==> src/rtl/calc2_pkg.sv <==
// Shared types and encodings for the calc2 request port.
// Data, tag and response fields keep calc2 bit order: bit 0 is the MSB.
package calc2_pkg;

  localparam int NUM_TAGS = 4;

  typedef logic [0:3]  cmd_t;
  typedef logic [0:31] data_t;
  typedef logic [0:1]  tag_t;
  typedef logic [0:1]  resp_t;

  localparam cmd_t CMD_NOP = 4'h0;
  localparam cmd_t CMD_ADD = 4'h1;
  localparam cmd_t CMD_SUB = 4'h2;
  localparam cmd_t CMD_SHL = 4'h5;
  localparam cmd_t CMD_SHR = 4'h6;

  localparam resp_t RESP_NONE    = 2'b00;
  localparam resp_t RESP_OK      = 2'b01;
  localparam resp_t RESP_ERR     = 2'b10;
  localparam resp_t RESP_TIMEOUT = 2'b11;

  function automatic tag_t lowest_idx(input logic [NUM_TAGS-1:0] m);
    lowest_idx = '0;
    for (int i = NUM_TAGS - 1; i >= 0; i--) begin
      if (m[i]) lowest_idx = tag_t'(i);
    end
  endfunction

endpackage

==> src/rtl/calc2_tag_tracker.sv <==
// Outstanding-tag map with per-tag timers.
// Provides the lowest free tag and the lowest expired tag.
module calc2_tag_tracker
  import calc2_pkg::*;
#(
  parameter int TIMEOUT = 64
) (
  input  logic                c_clk,
  input  logic                reset,
  input  logic                mark_en,
  input  logic [0:1]          mark_tag,
  input  logic                free_en,
  input  logic [0:1]          free_tag_in,
  output logic [NUM_TAGS-1:0] out_map,
  output logic                free_ok,
  output logic [0:1]          free_tag,
  output logic                exp_ok,
  output logic [0:1]          exp_tag
);

  localparam logic [7:0] TMO = 8'(TIMEOUT);

  logic [NUM_TAGS-1:0] out_q, out_d;
  logic [NUM_TAGS-1:0] exp_map;
  logic [7:0]          timer_q [NUM_TAGS];
  logic [7:0]          timer_d [NUM_TAGS];

  // Timer loads 1 with the operand-2 beat, so it counts that beat's cycle.
  always_comb begin
    out_d = out_q;
    for (int i = 0; i < NUM_TAGS; i++) begin
      timer_d[i] = timer_q[i];
      exp_map[i] = out_q[i] && (timer_q[i] == TMO);
      if (out_q[i] && !exp_map[i]) timer_d[i] = timer_q[i] + 8'd1;
    end
    if (free_en) begin
      out_d[free_tag_in]   = 1'b0;
      timer_d[free_tag_in] = '0;
    end
    if (mark_en) begin
      out_d[mark_tag]   = 1'b1;
      timer_d[mark_tag] = 8'd1;
    end
  end

  always_ff @(posedge c_clk or posedge reset) begin
    if (reset) begin
      out_q <= '0;
      for (int i = 0; i < NUM_TAGS; i++) timer_q[i] <= '0;
    end else begin
      out_q   <= out_d;
      timer_q <= timer_d;
    end
  end

  assign out_map  = out_q;
  assign free_ok  = |(~out_q);
  assign free_tag = lowest_idx(~out_q);
  assign exp_ok   = |exp_map;
  assign exp_tag  = lowest_idx(exp_map);

endmodule

==> src/rtl/calc2_port_requester.sv <==
// calc2 port initiator: two-beat request serialiser, tag-matched
// completions and local timeout of lost responses.
module calc2_port_requester
  import calc2_pkg::*;
#(
  parameter int TIMEOUT = 64
) (
  input  logic        c_clk,
  input  logic        reset,
  input  logic        op_valid,
  output logic        op_ready,
  input  logic [0:3]  op_cmd,
  input  logic [0:31] op_data1,
  input  logic [0:31] op_data2,
  output logic [0:3]  req_cmd_out,
  output logic [0:31] req_data_out,
  output logic [0:1]  req_tag_out,
  input  logic [0:1]  rsp_resp_in,
  input  logic [0:31] rsp_data_in,
  input  logic [0:1]  rsp_tag_in,
  output logic        cpl_valid,
  output logic [0:1]  cpl_tag,
  output logic [0:1]  cpl_resp,
  output logic [0:31] cpl_data,
  output logic        spurious_rsp,
  output logic        busy
);

  typedef enum logic {S_IDLE, S_OP2} state_e;

  state_e state_q, state_d;
  cmd_t   req_cmd_q, req_cmd_d;
  data_t  req_data_q, req_data_d;
  tag_t   req_tag_q, req_tag_d;
  tag_t   cur_tag_q, cur_tag_d;
  data_t  op2_q, op2_d;
  logic   cpl_valid_q, cpl_valid_d;
  tag_t   cpl_tag_q, cpl_tag_d;
  resp_t  cpl_resp_q, cpl_resp_d;
  data_t  cpl_data_q, cpl_data_d;
  logic   spur_q, spur_d;

  logic [NUM_TAGS-1:0] out_map;
  logic free_ok, exp_ok, mark_en, free_en;
  tag_t free_tag, exp_tag, free_idx;
  logic rsp_any, rsp_hit, accept;

  calc2_tag_tracker #(.TIMEOUT(TIMEOUT)) u_trk (
    .c_clk       (c_clk),
    .reset       (reset),
    .mark_en     (mark_en),
    .mark_tag    (cur_tag_q),
    .free_en     (free_en),
    .free_tag_in (free_idx),
    .out_map     (out_map),
    .free_ok     (free_ok),
    .free_tag    (free_tag),
    .exp_ok      (exp_ok),
    .exp_tag     (exp_tag)
  );

  assign rsp_any  = rsp_resp_in != RESP_NONE;
  assign rsp_hit  = rsp_any && out_map[rsp_tag_in];
  assign op_ready = (state_q == S_IDLE) && free_ok && !reset;
  assign accept   = op_valid && op_ready;

  always_comb begin
    state_d    = state_q;
    req_cmd_d  = CMD_NOP;
    req_data_d = '0;
    req_tag_d  = '0;
    cur_tag_d  = cur_tag_q;
    op2_d      = op2_q;
    mark_en    = 1'b0;
    unique case (state_q)
      S_IDLE: if (accept) begin
        req_cmd_d  = op_cmd;
        req_data_d = op_data1;
        req_tag_d  = free_tag;
        cur_tag_d  = free_tag;
        op2_d      = op_data2;
        state_d    = S_OP2;
      end
      S_OP2: begin
        req_data_d = op2_q;
        mark_en    = 1'b1;
        state_d    = S_IDLE;
      end
    endcase
  end

  // A response (even for a tag expiring now) beats any timeout.
  always_comb begin
    cpl_valid_d = 1'b0;
    cpl_tag_d   = '0;
    cpl_resp_d  = RESP_NONE;
    cpl_data_d  = '0;
    free_en     = 1'b0;
    free_idx    = '0;
    spur_d      = rsp_any && !rsp_hit;
    if (rsp_hit) begin
      cpl_valid_d = 1'b1;
      cpl_tag_d   = rsp_tag_in;
      cpl_resp_d  = rsp_resp_in;
      cpl_data_d  = rsp_data_in;
      free_en     = 1'b1;
      free_idx    = rsp_tag_in;
    end else if (exp_ok) begin
      cpl_valid_d = 1'b1;
      cpl_tag_d   = exp_tag;
      cpl_resp_d  = RESP_TIMEOUT;
      free_en     = 1'b1;
      free_idx    = exp_tag;
    end
  end

  always_ff @(posedge c_clk or posedge reset) begin
    if (reset) begin
      state_q     <= S_IDLE;
      req_cmd_q   <= '0;
      req_data_q  <= '0;
      req_tag_q   <= '0;
      cur_tag_q   <= '0;
      op2_q       <= '0;
      cpl_valid_q <= 1'b0;
      cpl_tag_q   <= '0;
      cpl_resp_q  <= '0;
      cpl_data_q  <= '0;
      spur_q      <= 1'b0;
    end else begin
      state_q     <= state_d;
      req_cmd_q   <= req_cmd_d;
      req_data_q  <= req_data_d;
      req_tag_q   <= req_tag_d;
      cur_tag_q   <= cur_tag_d;
      op2_q       <= op2_d;
      cpl_valid_q <= cpl_valid_d;
      cpl_tag_q   <= cpl_tag_d;
      cpl_resp_q  <= cpl_resp_d;
      cpl_data_q  <= cpl_data_d;
      spur_q      <= spur_d;
    end
  end

  assign req_cmd_out  = req_cmd_q;
  assign req_data_out = req_data_q;
  assign req_tag_out  = req_tag_q;
  assign cpl_valid    = cpl_valid_q;
  assign cpl_tag      = cpl_tag_q;
  assign cpl_resp     = cpl_resp_q;
  assign cpl_data     = cpl_data_q;
  assign spurious_rsp = spur_q;
  assign busy         = (state_q != S_IDLE) || (|out_map);

endmodule

==> config.mk <==
export PLATFORM = asap7
export DESIGN_NAME = calc2_port_requester
export DESIGN_NICKNAME = d
export VERILOG_FILES = /design/src/rtl/calc2_pkg.sv /design/src/rtl/calc2_tag_tracker.sv /design/src/rtl/calc2_port_requester.sv
export SDC_FILE = /design/constraint.sdc
export NUM_CORES = 1
export LEC_CHECK = 0
export BUFFER_PORTS_ARGS = -buffer_cell BUFx2_ASAP7_75t_R
export CAP_MARGIN = 20
export CORE_MARGIN = 1
export CORE_UTILIZATION = 45
export CORNER = TC
export DETAILED_ROUTE_END_ITERATION = 8
export PLACE_DENSITY = 0.82
export SETUP_SLACK_MARGIN = 2.0
export SLEW_MARGIN = 20
export SYNTH_ARGS = -nofsm -noshare
export SYNTH_HDL_FRONTEND = slang
export SYNTH_HIERARCHICAL = 1
export SYNTH_MINIMUM_KEEP_SIZE = 0
export SYNTH_SLANG_ARGS = --single-unit
==> constraint.sdc <==
# times in ps, capacitances in fF
create_clock -name c_clk -period 320 [get_ports c_clk]
set_input_delay 16 -clock c_clk [delete_from_list [all_inputs] [get_ports c_clk]]
set_output_delay 16 -clock c_clk [all_outputs]
set_load 3 [all_outputs]
* Word level (Yosys, flattened, before mapping)
Index checks and enable logic that the tools add are counted.
Operators by class: $add $sub $neg 4, equal/unequal tests 4, multiplexer cells 42, $lt $le $gt $ge 9, bitwise logic cells 12, reductions and logical operators 29
Operators with widths (count):
- 32-bit 2-to-1 mux | 4
- 32-bit case mux with 2 select lines | 1
- 8-bit 2-to-1 mux | 6
- 8-bit by 1-bit adder with 8-bit output, second input constant | 4
- 32-bit bitwise AND | 1
- 8-bit demux with 2-bit select | 2
- 8-bit by 7-bit equality test with 1-bit output, second input constant | 4
- 32-bit NOT | 1
- 28-bit bitwise AND | 1
- 2-bit 2-to-1 mux | 14
- 28-bit NOT | 1
- 1-bit logical AND | 17
- 4-bit 2-to-1 mux | 4
- 4-bit OR reduction | 3
- 2-bit by 3-bit < comparator with 1-bit output, second input constant | 3
- 4-bit NOT | 2
- 4-bit bitwise OR | 2
- 1-bit 2-to-1 mux | 7
- 3-bit greater-or-equal comparator, second input constant | 2
- 1-bit zero test | 6
- 3-bit by 1-bit < comparator with 1-bit output, second input constant | 2
- 2-bit NOT with 3-bit output | 2
- 4-bit bitwise AND | 1
- 1-bit demux with 2-bit select | 2
- other kinds (7) | 8
Storage, ports and cells: flip-flop bits (word level) 147, word-level logic and storage cells 116, output and inout bits 78, bits of input ports 107

* Logic depth before layout (Yosys ltp)
Gate-level depths: netlist (run 1).
depth after elaboration 18, depth in mapped cells 11, gate-level depth less buffers 10

* Modules after synthesis
Netlist (run 1), hierarchy kept.
By module, submodules not included:
- calc2_port_requester | area each 65.989 µm², cells an instance 415, instances 1
- calc2_tag_tracker | area each 27.921 µm², cells an instance 191, instances 1

* Least setup slack after synthesis (run 1)
Ideal clock, no wire load.
kind register to register, from reg u_trk/timer_q[0] in the netlist's numbering, to reg u_trk/timer_q[17] in the netlist's numbering, required time 298.7 ps, buffers on the path 0, cell stages (with the launch flop) 11, setup time 21.3 ps, clock period less this slack 360.1 ps, setup slack -40.1 ps, arrival 338.9 ps, cell sequence DFFASRHQNx1 > AND4x1 > AND5x1 > AO21x1 > AO221x1 > NAND2x1 > OAI21x1 > INVx1 > AND3x1 > AOI21x1 > AND3x1
RTL lines:
- from (decl) | RTL line calc2_tag_tracker.sv:25 | logic [7:0] timer_q [NUM_TAGS];
- from (signal assigned) | RTL line calc2_tag_tracker.sv:52 | timer_q <= timer_d;

==> results of run 1 <==
[kinds of logic (layout without fill, tap and decap cells)]
kind of cell / after synthesis / in the layout
other: 2 / 147
AOI/OAI and AO/OA: 100 / 100
xor gates and xnor gates: 4 / 4
DFF: 147 / 147
buffers and inverters: 165 / 747
and+or+nand+nor: 188 / 188
[where the power goes]
part | leakage [nW] | switching (mW) | internal (mW)
Combinational | 82.3 | 0.392 | 0.381
Sequential | 24.2 | 0.0589 | 0.590
Clock | 6.92 | 0.237 | 0.269
[metal layers]
metal | routed length (um) | up-vias | GRT usage [%]
M3 | 1870 | 1502 | 27.5
M2 | 872 | 4976 | 24.0
M7 | 0 | - | 0
M4 | 602 | 245 | 3.16
M1 | - | 3232 | -
M5 | 241 | 0 | 4.94
M6 | 0 | 0 | 0
[cell type report]
type                            instances  area share, %
Inverter                              139           4.15
Tie cell                              147           4.30
Clock inverter                         10          0.605
Multi-Input combinational cell        292           19.9
Clock buffer                           22           2.67
Timing Repair Buffer                  576           29.0
Sequential cell                       147           37.3
Tap cell                              106           2.07
[synth_stat cells (9+ instances only)]
cell type / n / area [um^2]
AND2x2: 30 / 2.62
AND2x4: 9 / 1.31
AND3x1: 33 / 2.89
AO32x1: 38 / 4.43
BUFx2: 9 / 0.656
BUFx3: 9 / 0.787
DFFASRHQNx1: 147 / 55.7
INVx1: 136 / 5.95
NAND2x1: 31 / 2.71
OA21x2: 39 / 3.98
OR2x2: 46 / 4.02
OR3x1: 13 / 1.14
[worst paths after layout]
kind / from / endpoint / slack [ps]
max reg2reg: u_trk/timer_q[2] / u_trk/timer_q[20] / -41
min reg2reg: op2_q[22] / op2_q[22] / 72
max: u_trk/timer_q[2] / u_trk/timer_q[20] / -41
min in group asynchronous: reset / u_trk/timer_q[25] / 12
max in group asynchronous: reset / cpl_data[5] / 232
min: rsp_data_in[16] / cpl_data[16] / 2
[worst reg2reg max path, stage by stage, from the launching register on]
cell	delay [ps]
DFFASRHQNx1	62
AND4x1	38
AND5x1	43
AO21x1	23
AO221x2	31
NAND2x1	15
OAI21x1	21
INVx2	15
AND3x2	22
AOI21x1	30
AND3x1	38
[what timing repair did]
action                                  4_1_cts  5_1_grt
endpoints found under the setup margin       36       63
hold buffers                                224       98
pin swaps                                    17       13
setup buffers                                 7        8
endpoints found under the hold margin       251      183
gates resized for setup                       4        8
[state kept, by name, summed over array words and instances, names as in the netlist]
| name | cells |
|---|---|
| cpl_tag | 2 |
| req_data_out | 32 |
| cur_tag_q | 2 |
| state_q | 1 |
| req_tag_out | 2 |
| cpl_valid | 1 |
| req_cmd_out | 4 |
| cpl_data | 32 |
| u_trk/out_map | 4 |
| cpl_resp | 2 |
| u_trk/timer_q | 32 |
| op2_q | 32 |
| spurious_rsp | 1 |
[metrics by stage]
| stage | util [%] | hold slack, ps |
|---|---|---|
| 3_5_place_dp | 57.9 | 35.4 |
| 5_1_grt | 72.4 | 1.35 |
| 2_1_floorplan | - | 17.6 |
| 3_3_place_gp | 57.9 | 34.6 |
| 6_report | 72.4 | 2.20 |
| 4_1_cts | 68.5 | -30.4 |
==> impl_metrics.csv, run 1 <==
group,metric,value,unit
sta,slew-limit-headroom,38.5,%
synth,synth_comb_area_leader,"simple AND/OR/NAND/NOR gates",
detailed_routing,wl,3590,um
critical_path,cp-start-kind,"flop",
synth,synth_compound_area_share,11.8,%
clock_tree,clk_latency,89,ps
synth,syn_area,93.9,um^2
sta,setup_violations,38,
finish,multi_input_area,29.8,um^2
floorplanning,ios,185,
sta,fin_ws,-40.9,ps
placed_design,io_buffers,184,
synth,synth_cell_types,33,
clock_tree,clockBufferDepth,2,
critical_path,reg2reg_depth,10,
detailed_routing,drc,0,
synth,seq_area_frac_synth,59.3,%
floorplanning,die_area,270,um^2
power_and_ir_drop,power.density,12900,nW/um^2
sta,fin_skew,10.6,ps
critical_path,cp_cell_sequence,"AND4x1 -> AND5x1 -> AO21x1 -> AO221x2 -> NAND2x1 -> OAI21x1 -> INVx2 -> AND3x2 -> AOI21x1 -> AND3x1",
power_and_ir_drop,peakVddDrop,5.30,mV
run_status,violations,"setup timing",
sta,rsz0062_at_grt,"true",
clock_tree,htree_num_levels,4,
finish,fill_cells,558,
synth,synthSimpleGateAreaFrac,18.8,%
synth,async_reset_ff_share,100,%
detailed_routing,ant_nets,0,
placed_design,dp.cells,1071,
critical_path,worst-setup-path-type,"reg -> reg",
sta,fin_tns_setup,-1050,ps
sta,hold_violations,0,
clock_tree,cts_root_buffer,"BUFx4",
finish,antenna_cells,0,
clock_tree,clk_pin_slew_worst_paths,17,ps
power_and_ir_drop,p_total,1.93,mW
finish,final_nets,1427,
placed_design,globalplace.congestion,0.568,
critical_path,crit_fanout,7,
critical_path,endpoint_kind,"flop",
critical_path,slowest_delay,62,ps
sta,drv_slew,0,
critical_path,crit_cells,10,
floorplanning,num_rows,53,
run_status,status,"finished, violations left",
floorplanning,die_y,16.4,um
finish,layout_common_cells,"BUFx2, DFFASRHQNx1, TIEHIx1",
synth,synth_xor_area_share,0.683,%
power_and_ir_drop,leakagePower,113,nW
detailed_routing,dr.pass1.iters,6,
finish,regArea,55.7,um^2
clock_tree,cts-buffers-inserted,17,
grt,grt_max_degree,112,
placed_design,post-dp-hpwl,1450,um
critical_path,crit_family,"simple AND/OR/NAND/NOR gates",
detailed_routing,avgRoutedWirePerCell,2.49,um
critical_path,worstPathArrival,424,ps
synth,ys_ff_latch,147,
detailed_routing,dr_total_vias,9955,
finish,layout.cells.non_filler,1439,
grt,grt_pass1_wl,4140,um
synth,synthFlopType,"DFFASRHQNx1",
sta,fmax,2770,MHz
synth,avgSynthCellArea,0.155,um^2
sta,finalCriticalPeriod,361,ps
clock_tree,cts_sinks,147,
grt,grt_usage,12.2,%
floorplanning,start_util,45.5,%
synth,yosys_warnings,33,
finish,layout_commonest_cell,"BUFx2",
sta,tightestPinTransition,197,ps
critical_path,worst_path_max_delay_cell,"DFFASRHQNx1",
job,drv_cap,0,
floorplanning,core,206,um^2
finish,final_area,149,um^2
placed_design,pre_cts_slack,-23.5,ps
critical_path,critical_path_buf_inv_count,1,
hold_path,holdPathStages,5,
detailed_routing,drtIter0Drc,293,
synth,synthAdderAreaFrac,0,%
grt,grt_overflow,0,
clock_tree,cts_tree,"done",
floorplanning,dieWidth,16.4,um
finish,drive_gt1_share,56.4,%
finish,area_growth,59.1,%
placed_design,place_area,119,um^2
critical_path,required,383,ps
detailed_routing,vias_per_cell,6.92,
hold_path,min_path_type,"in -> reg",
sta,period_share,113,%
grt,grt_pass1_vias,8118,
synth,syn_inst,606,
Note: power is estimated with default switching activity, not from simulation.
==> run 2, diff against run 1 <==
BUFFER_PORTS_ARGS = -buffer_cell BUFx3_ASAP7_75t_R   (was -buffer_cell BUFx2_ASAP7_75t_R)
PLACE_DENSITY = 0.77   (was 0.82)
SLEW_MARGIN = not set   (was 20)
==> impl_metrics.csv, run 2 (synthesis results as in run 1) <==
group,metric,value,unit
grt,grt_pass1_vias,7965,
power_and_ir_drop,leakagePower,123,nW
power_and_ir_drop,peakVddDrop,4.81,mV
sta,fin_skew,5.56,ps
detailed_routing,wl,3390,um
finish,layout_commonest_cell,"BUFx2",
finish,fill_cells,642,
finish,antenna_cells,0,
sta,hold_slack,4.77,ps
run_status,status,"finished, violations left",
grt,grt_max_degree,112,
placed_design,pre_cts_slack,-32.3,ps
floorplanning,ios,185,
placed_design,globalplace.congestion,0.566,
detailed_routing,drtIter0Drc,241,
critical_path,worstReg2RegStart,"u_trk/timer_q[12]",
floorplanning,num_rows,53,
critical_path,endpoint_kind,"flop",
critical_path,reg2reg_depth,10,
detailed_routing,ant_nets,0,
floorplanning,dieWidth,16.4,um
critical_path,cp-start-kind,"flop",
detailed_routing,drc,0,
finish,final_core_util,74.7,%
sta,tightestPinTransition,186,ps
critical_path,worst-setup-path-type,"reg -> reg",
sta,setup_violations,38,
finish,final_nets,1450,
floorplanning,die_area,270,um^2
clock_tree,clockBufferDepth,2,
finish,layout_common_cells,"BUFx2, BUFx3, DFFASRHQNx1, TIEHIx1, INVx1",
clock_tree,cts_sinks,147,
detailed_routing,dr.pass1.iters,4,
critical_path,rrSetupSlack,-45,ps
placed_design,io_buffers,184,
sta,finalCriticalPeriod,365,ps
hold_path,min_path_type,"in -> reg",
sta,hold_violations,0,
detailed_routing,dr_total_vias,9712,
finish,regArea,55.7,um^2
job,drv_cap,0,
power_and_ir_drop,power.density,12600,nW/um^2
clock_tree,cts-buffers-inserted,17,
clock_tree,htree_num_levels,4,
floorplanning,die_y,16.4,um
grt,grt_pass1_wl,3880,um
grt,grt_overflow,0,
clock_tree,cts_root_buffer,"BUFx4",
floorplanning,start_util,45.5,%
finish,area_growth,64.0,%
critical_path,required,384,ps
sta,rsz0062_at_grt,"true",
run_status,violations,"setup timing",
floorplanning,core,206,um^2
sta,fin_ws,-45.4,ps
grt,grt_usage,11.4,%
clock_tree,clk_pin_slew_worst_paths,17,ps
power_and_ir_drop,p_total,1.94,mW
critical_path,crit_fanout,7,
sta,slew-limit-headroom,41.9,%
placed_design,post-dp-hpwl,1460,um
hold_path,holdPathStages,5,
sta,drv_slew,0,
detailed_routing,avgRoutedWirePerCell,2.32,um
hold_path,min-delay-start,"op_data2[25]",
clock_tree,clk_latency,85,ps
hold_path,hold_end,"op2_q[6]",
critical_path,timing.rr.end,"u_trk/timer_q[22]",
finish,drive_gt1_share,57.1,%
detailed_routing,vias_per_cell,6.64,
finish,multi_input_area,30.1,um^2
critical_path,worstPathArrival,429,ps
sta,period_share,114,%
sta,fin_tns_setup,-1310,ps
clock_tree,cts_tree,"done",
sta,fmax,2740,MHz
==> run 2: cell count changes in the layout (fill, tap and decap cells not counted), sizes merged <==
cell     previous run  this run
AND3               33        35
INV               149       151
BUF               598       616
CKINVDC             0         1
==> run 2: layout make-up <==
class                           count  share of cell area, %
Tie cell                          147                   4.17
Clock buffer                       19                   2.37
Clock inverter                     13                  0.946
Multi-Input combinational cell    294                   19.5
Sequential cell                   147                   36.2
Tap cell                          106                   2.01
Timing Repair Buffer              597                   30.8
Inverter                          139                   4.01
==> run 2: worst max path at each step <==
stage / start / end / cells after the start
3_3_place_gp: u_trk/timer_q[12] / u_trk/timer_q[20] / 10
4_1_cts: u_trk/timer_q[12] / u_trk/timer_q[18] / 10
2_1_floorplan: u_trk/timer_q[0] / u_trk/timer_q[18] / 10
6_report: u_trk/timer_q[12] / u_trk/timer_q[22] / 10
3_5_place_dp: u_trk/timer_q[12] / u_trk/timer_q[21] / 10
5_1_grt: u_trk/timer_q[12] / u_trk/timer_q[22] / 10
==> run 2: per-stage QoR <==
stage          std cells  cell area, um^2
5_1_grt             1462              154
2_1_floorplan        751              100
3_5_place_dp        1072              122
3_3_place_gp        1072              122
4_1_cts             1334              145
6_report            1462              154
==> run 2: power breakdown <==
group	internal [mW]	leakage [nW]	total (mW)	switching [mW]
Clock	0.257	6.91	0.501	0.245
Sequential	0.590	24.2	0.645	0.0550
Combinational	0.402	91.4	0.789	0.387
==> run 2: metal layers <==
metal  up-vias  global-route usage (%)  wire length (um)  part of all wire (%)
M3        1227                    26.1              1870                    55
M6           2                       0                 0                     0
M7           -                       0                 3                 0.088
M1        3282                       -                 -                     -
M5           2                    3.92               225                   6.6
M4         214                    3.10               467                    14
M2        4985                    22.2               832                    25
==> run 2: timing repair <==
action,4_1_cts,5_1_grt
hold endpoints to repair,253,222
setup endpoints to repair,37,38
setup buffers,7,12
pin swaps,33,22
gates cloned,1,1
resized for setup,4,4
hold buffers,224,117
==> run 2: worst max-delay path, cell delays in order (launching register included) <==
cell and delay [ps]:
DFFASRHQNx1 65, AND4x1 38, AND5x2 41, AO21x1 23
AO221x1 34, NAND2x1 16, OAI21x1 20, INVx1 18
AND3x2 24, AOI21x1 29, AND3x1 34
==> run 3, diff against run 2 <==
CAP_MARGIN = not set   (was 20)
SETUP_SLACK_MARGIN = 10.0   (was 2.0)
SLEW_MARGIN = 30   (was not set)
==> impl_metrics.csv, run 3 (synthesis results as in run 1) <==
group,metric,value,unit
detailed_routing,ant_nets,0,
sta,fin_skew,5.98,ps
placed_design,pre_cts_slack,-27.0,ps
clock_tree,htree_num_levels,4,
run_status,status,"finished, violations left",
grt,grt_pass1_vias,7950,
clock_tree,clk_latency,87,ps
floorplanning,core,206,um^2
placed_design,post-dp-hpwl,1430,um
critical_path,rrSetupSlack,-43,ps
detailed_routing,wl,3380,um
detailed_routing,dr.pass1.iters,4,
critical_path,reg2reg_depth,9,
sta,finalCriticalPeriod,363,ps
clock_tree,cts-buffers-inserted,17,
sta,setup_violations,37,
critical_path,timing.critical_path.to,"u_trk/timer_q[14]",
critical_path,slowest_delay,63,ps
placed_design,place_area,122,um^2
sta,drv_slew,0,
floorplanning,die_area,270,um^2
grt,grt_max_degree,112,
critical_path,cp-start-kind,"flop",
detailed_routing,vias_per_cell,6.54,
run_status,violations,"setup timing",
critical_path,crit_cells,9,
floorplanning,num_rows,53,
placed_design,globalplace.congestion,0.562,
sta,rsz0062_at_grt,"true",
power_and_ir_drop,peakVddDrop,4.72,mV
sta,fin_ws,-42.6,ps
clock_tree,cts_root_buffer,"BUFx4",
sta,period_share,113,%
critical_path,cp-startpoint,"u_trk/timer_q[12]",
finish,antenna_cells,0,
critical_path,timing.rr.end,"u_trk/timer_q[14]",
critical_path,cp_cell_sequence,"AND4x1 -> AND5x1 -> AO21x1 -> AO221x2 -> NAND2x1 -> OAI22x1 -> OR3x1 -> OA21x2 -> AND3x1",
sta,slew-limit-headroom,44.0,%
clock_tree,cts_tree,"done",
floorplanning,die_y,16.4,um
floorplanning,ios,185,
critical_path,endpoint_kind,"flop",
detailed_routing,drc,0,
detailed_routing,drtIter0Drc,248,
sta,hold_violations,0,
finish,drive_gt1_share,57.7,%
hold_path,min_path_type,"in -> async",
detailed_routing,m3_length,1830,um
grt,grt_pass1_wl,3690,um
finish,layout_commonest_cell,"BUFx2",
critical_path,critical_path_buf_inv_count,0,
finish,layout_common_cells,"BUFx2, BUFx3, DFFASRHQNx1, TIEHIx1, INVx1",
finish,area_growth,66.1,%
grt,grt_overflow,0,
detailed_routing,dr_total_vias,9646,
critical_path,worstReg2RegStart,"u_trk/timer_q[12]",
critical_path,required,386,ps
detailed_routing,avgRoutedWirePerCell,2.29,um
placed_design,dp.cells,1070,
critical_path,crit_family,"simple AND/OR/NAND/NOR gates",
critical_path,crit_fanout,7,
clock_tree,clockBufferDepth,2,
floorplanning,dieWidth,16.4,um
critical_path,worst_path_max_delay_cell,"DFFASRHQNx1",
critical_path,worstPathArrival,428,ps
clock_tree,clk_pin_slew_worst_paths,17,ps
sta,fmax,2760,MHz
power_and_ir_drop,leakagePower,124,nW
critical_path,worst-setup-path-type,"reg -> reg",
detailed_routing,wl_m4,478,um
detailed_routing,m2_length,854,um
clock_tree,cts_sinks,147,
job,drv_cap,0,
finish,final_area,156,um^2
power_and_ir_drop,power.density,12500,nW/um^2
floorplanning,start_util,45.5,%
sta,hold_slack,0.506,ps
placed_design,io_buffers,184,
finish,final_nets,1462,
finish,fill_cells,581,
sta,tightestPinTransition,179,ps
finish,layout.cells.non_filler,1474,
grt,grt_usage,10.7,%
[run 3: cell types whose count changed in the layout (fill, tap and decap cells not counted), moves of 2 or more]
cell / before / now
BUFx2: 342 / 355
BUFx3: 253 / 249
BUFx6f: 3 / 6
AND3x2: 3 / 1
CKINVDCx5p33: 0 / 2
INVx3: 5 / 3
[run 3: area by class of cell]
cell class,count,area [um^2],area share (%)
clock inverter,14,2.32,1.49
tie,147,6.43,4.12
timing repair buffer,611,48.6,31.2
sequential,147,55.7,35.7
clock buffer,18,3.54,2.27
multi-input combinational,292,30.1,19.3
inverter,139,6.20,3.97
tap,106,3.09,1.98
[run 3: metal layers]
layer / part of all wire, % / track usage, % / vias up
M7: 0.12 / 0.149 / -
M6: 0 / 0 / 2
M5: 6.3 / 4.71 / 2
M4: 14 / 2.53 / 211
M3: 54 / 23.5 / 1144
M2: 25 / 21.5 / 4985
M1: - / - / 3302
[run 3: how the worst min path moves through the flow]
stage	slack, ps	end	startpoint
after floorplan	18	req_cmd_out[0]	op_cmd[0]
after global placement	34	req_cmd_out[0]	op_cmd[0]
after detailed placement	34	req_cmd_out[2]	op_cmd[2]
after CTS	-34	op2_q[29]	op_data2[2]
after global routing	-0.5	req_data_out[1]	reset
final	0.5	req_cmd_out[2]	reset
[run 3: where the power goes]
part	switching [mW]	leakage (nW)	total (mW)	internal, mW
Combinational	0.386	92.9	0.791	0.405
Clock	0.256	7.11	0.512	0.256
Sequential	0.0547	24.2	0.644	0.589
Total	0.696	124	1.95	1.25
[run 3: timing repair]
action,CTS,global route
pin swaps,23,13
endpoints found under the setup margin,37,58
hold buffers,224,131
resized for setup,5,6
setup buffers,9,8
hold endpoints to repair,254,231
[run 3: metrics by stage]
step | setup TNS [ps] | utilization, % | power [mW]
6_report | -1068 | 75.6 | 1.95
4_1_cts | -538 | 70.5 | 1.84
2_1_floorplan | -716 | - | 1.07
5_1_grt | -1147 | 75.6 | 1.99
3_3_place_gp | -442 | 59.2 | 1.26
3_5_place_dp | -640 | 59.2 | 1.27
[run 3: tightest hold or removal path: cells and delay by family]
family	cells	cell delay, ps
buffers and inverters	4	110
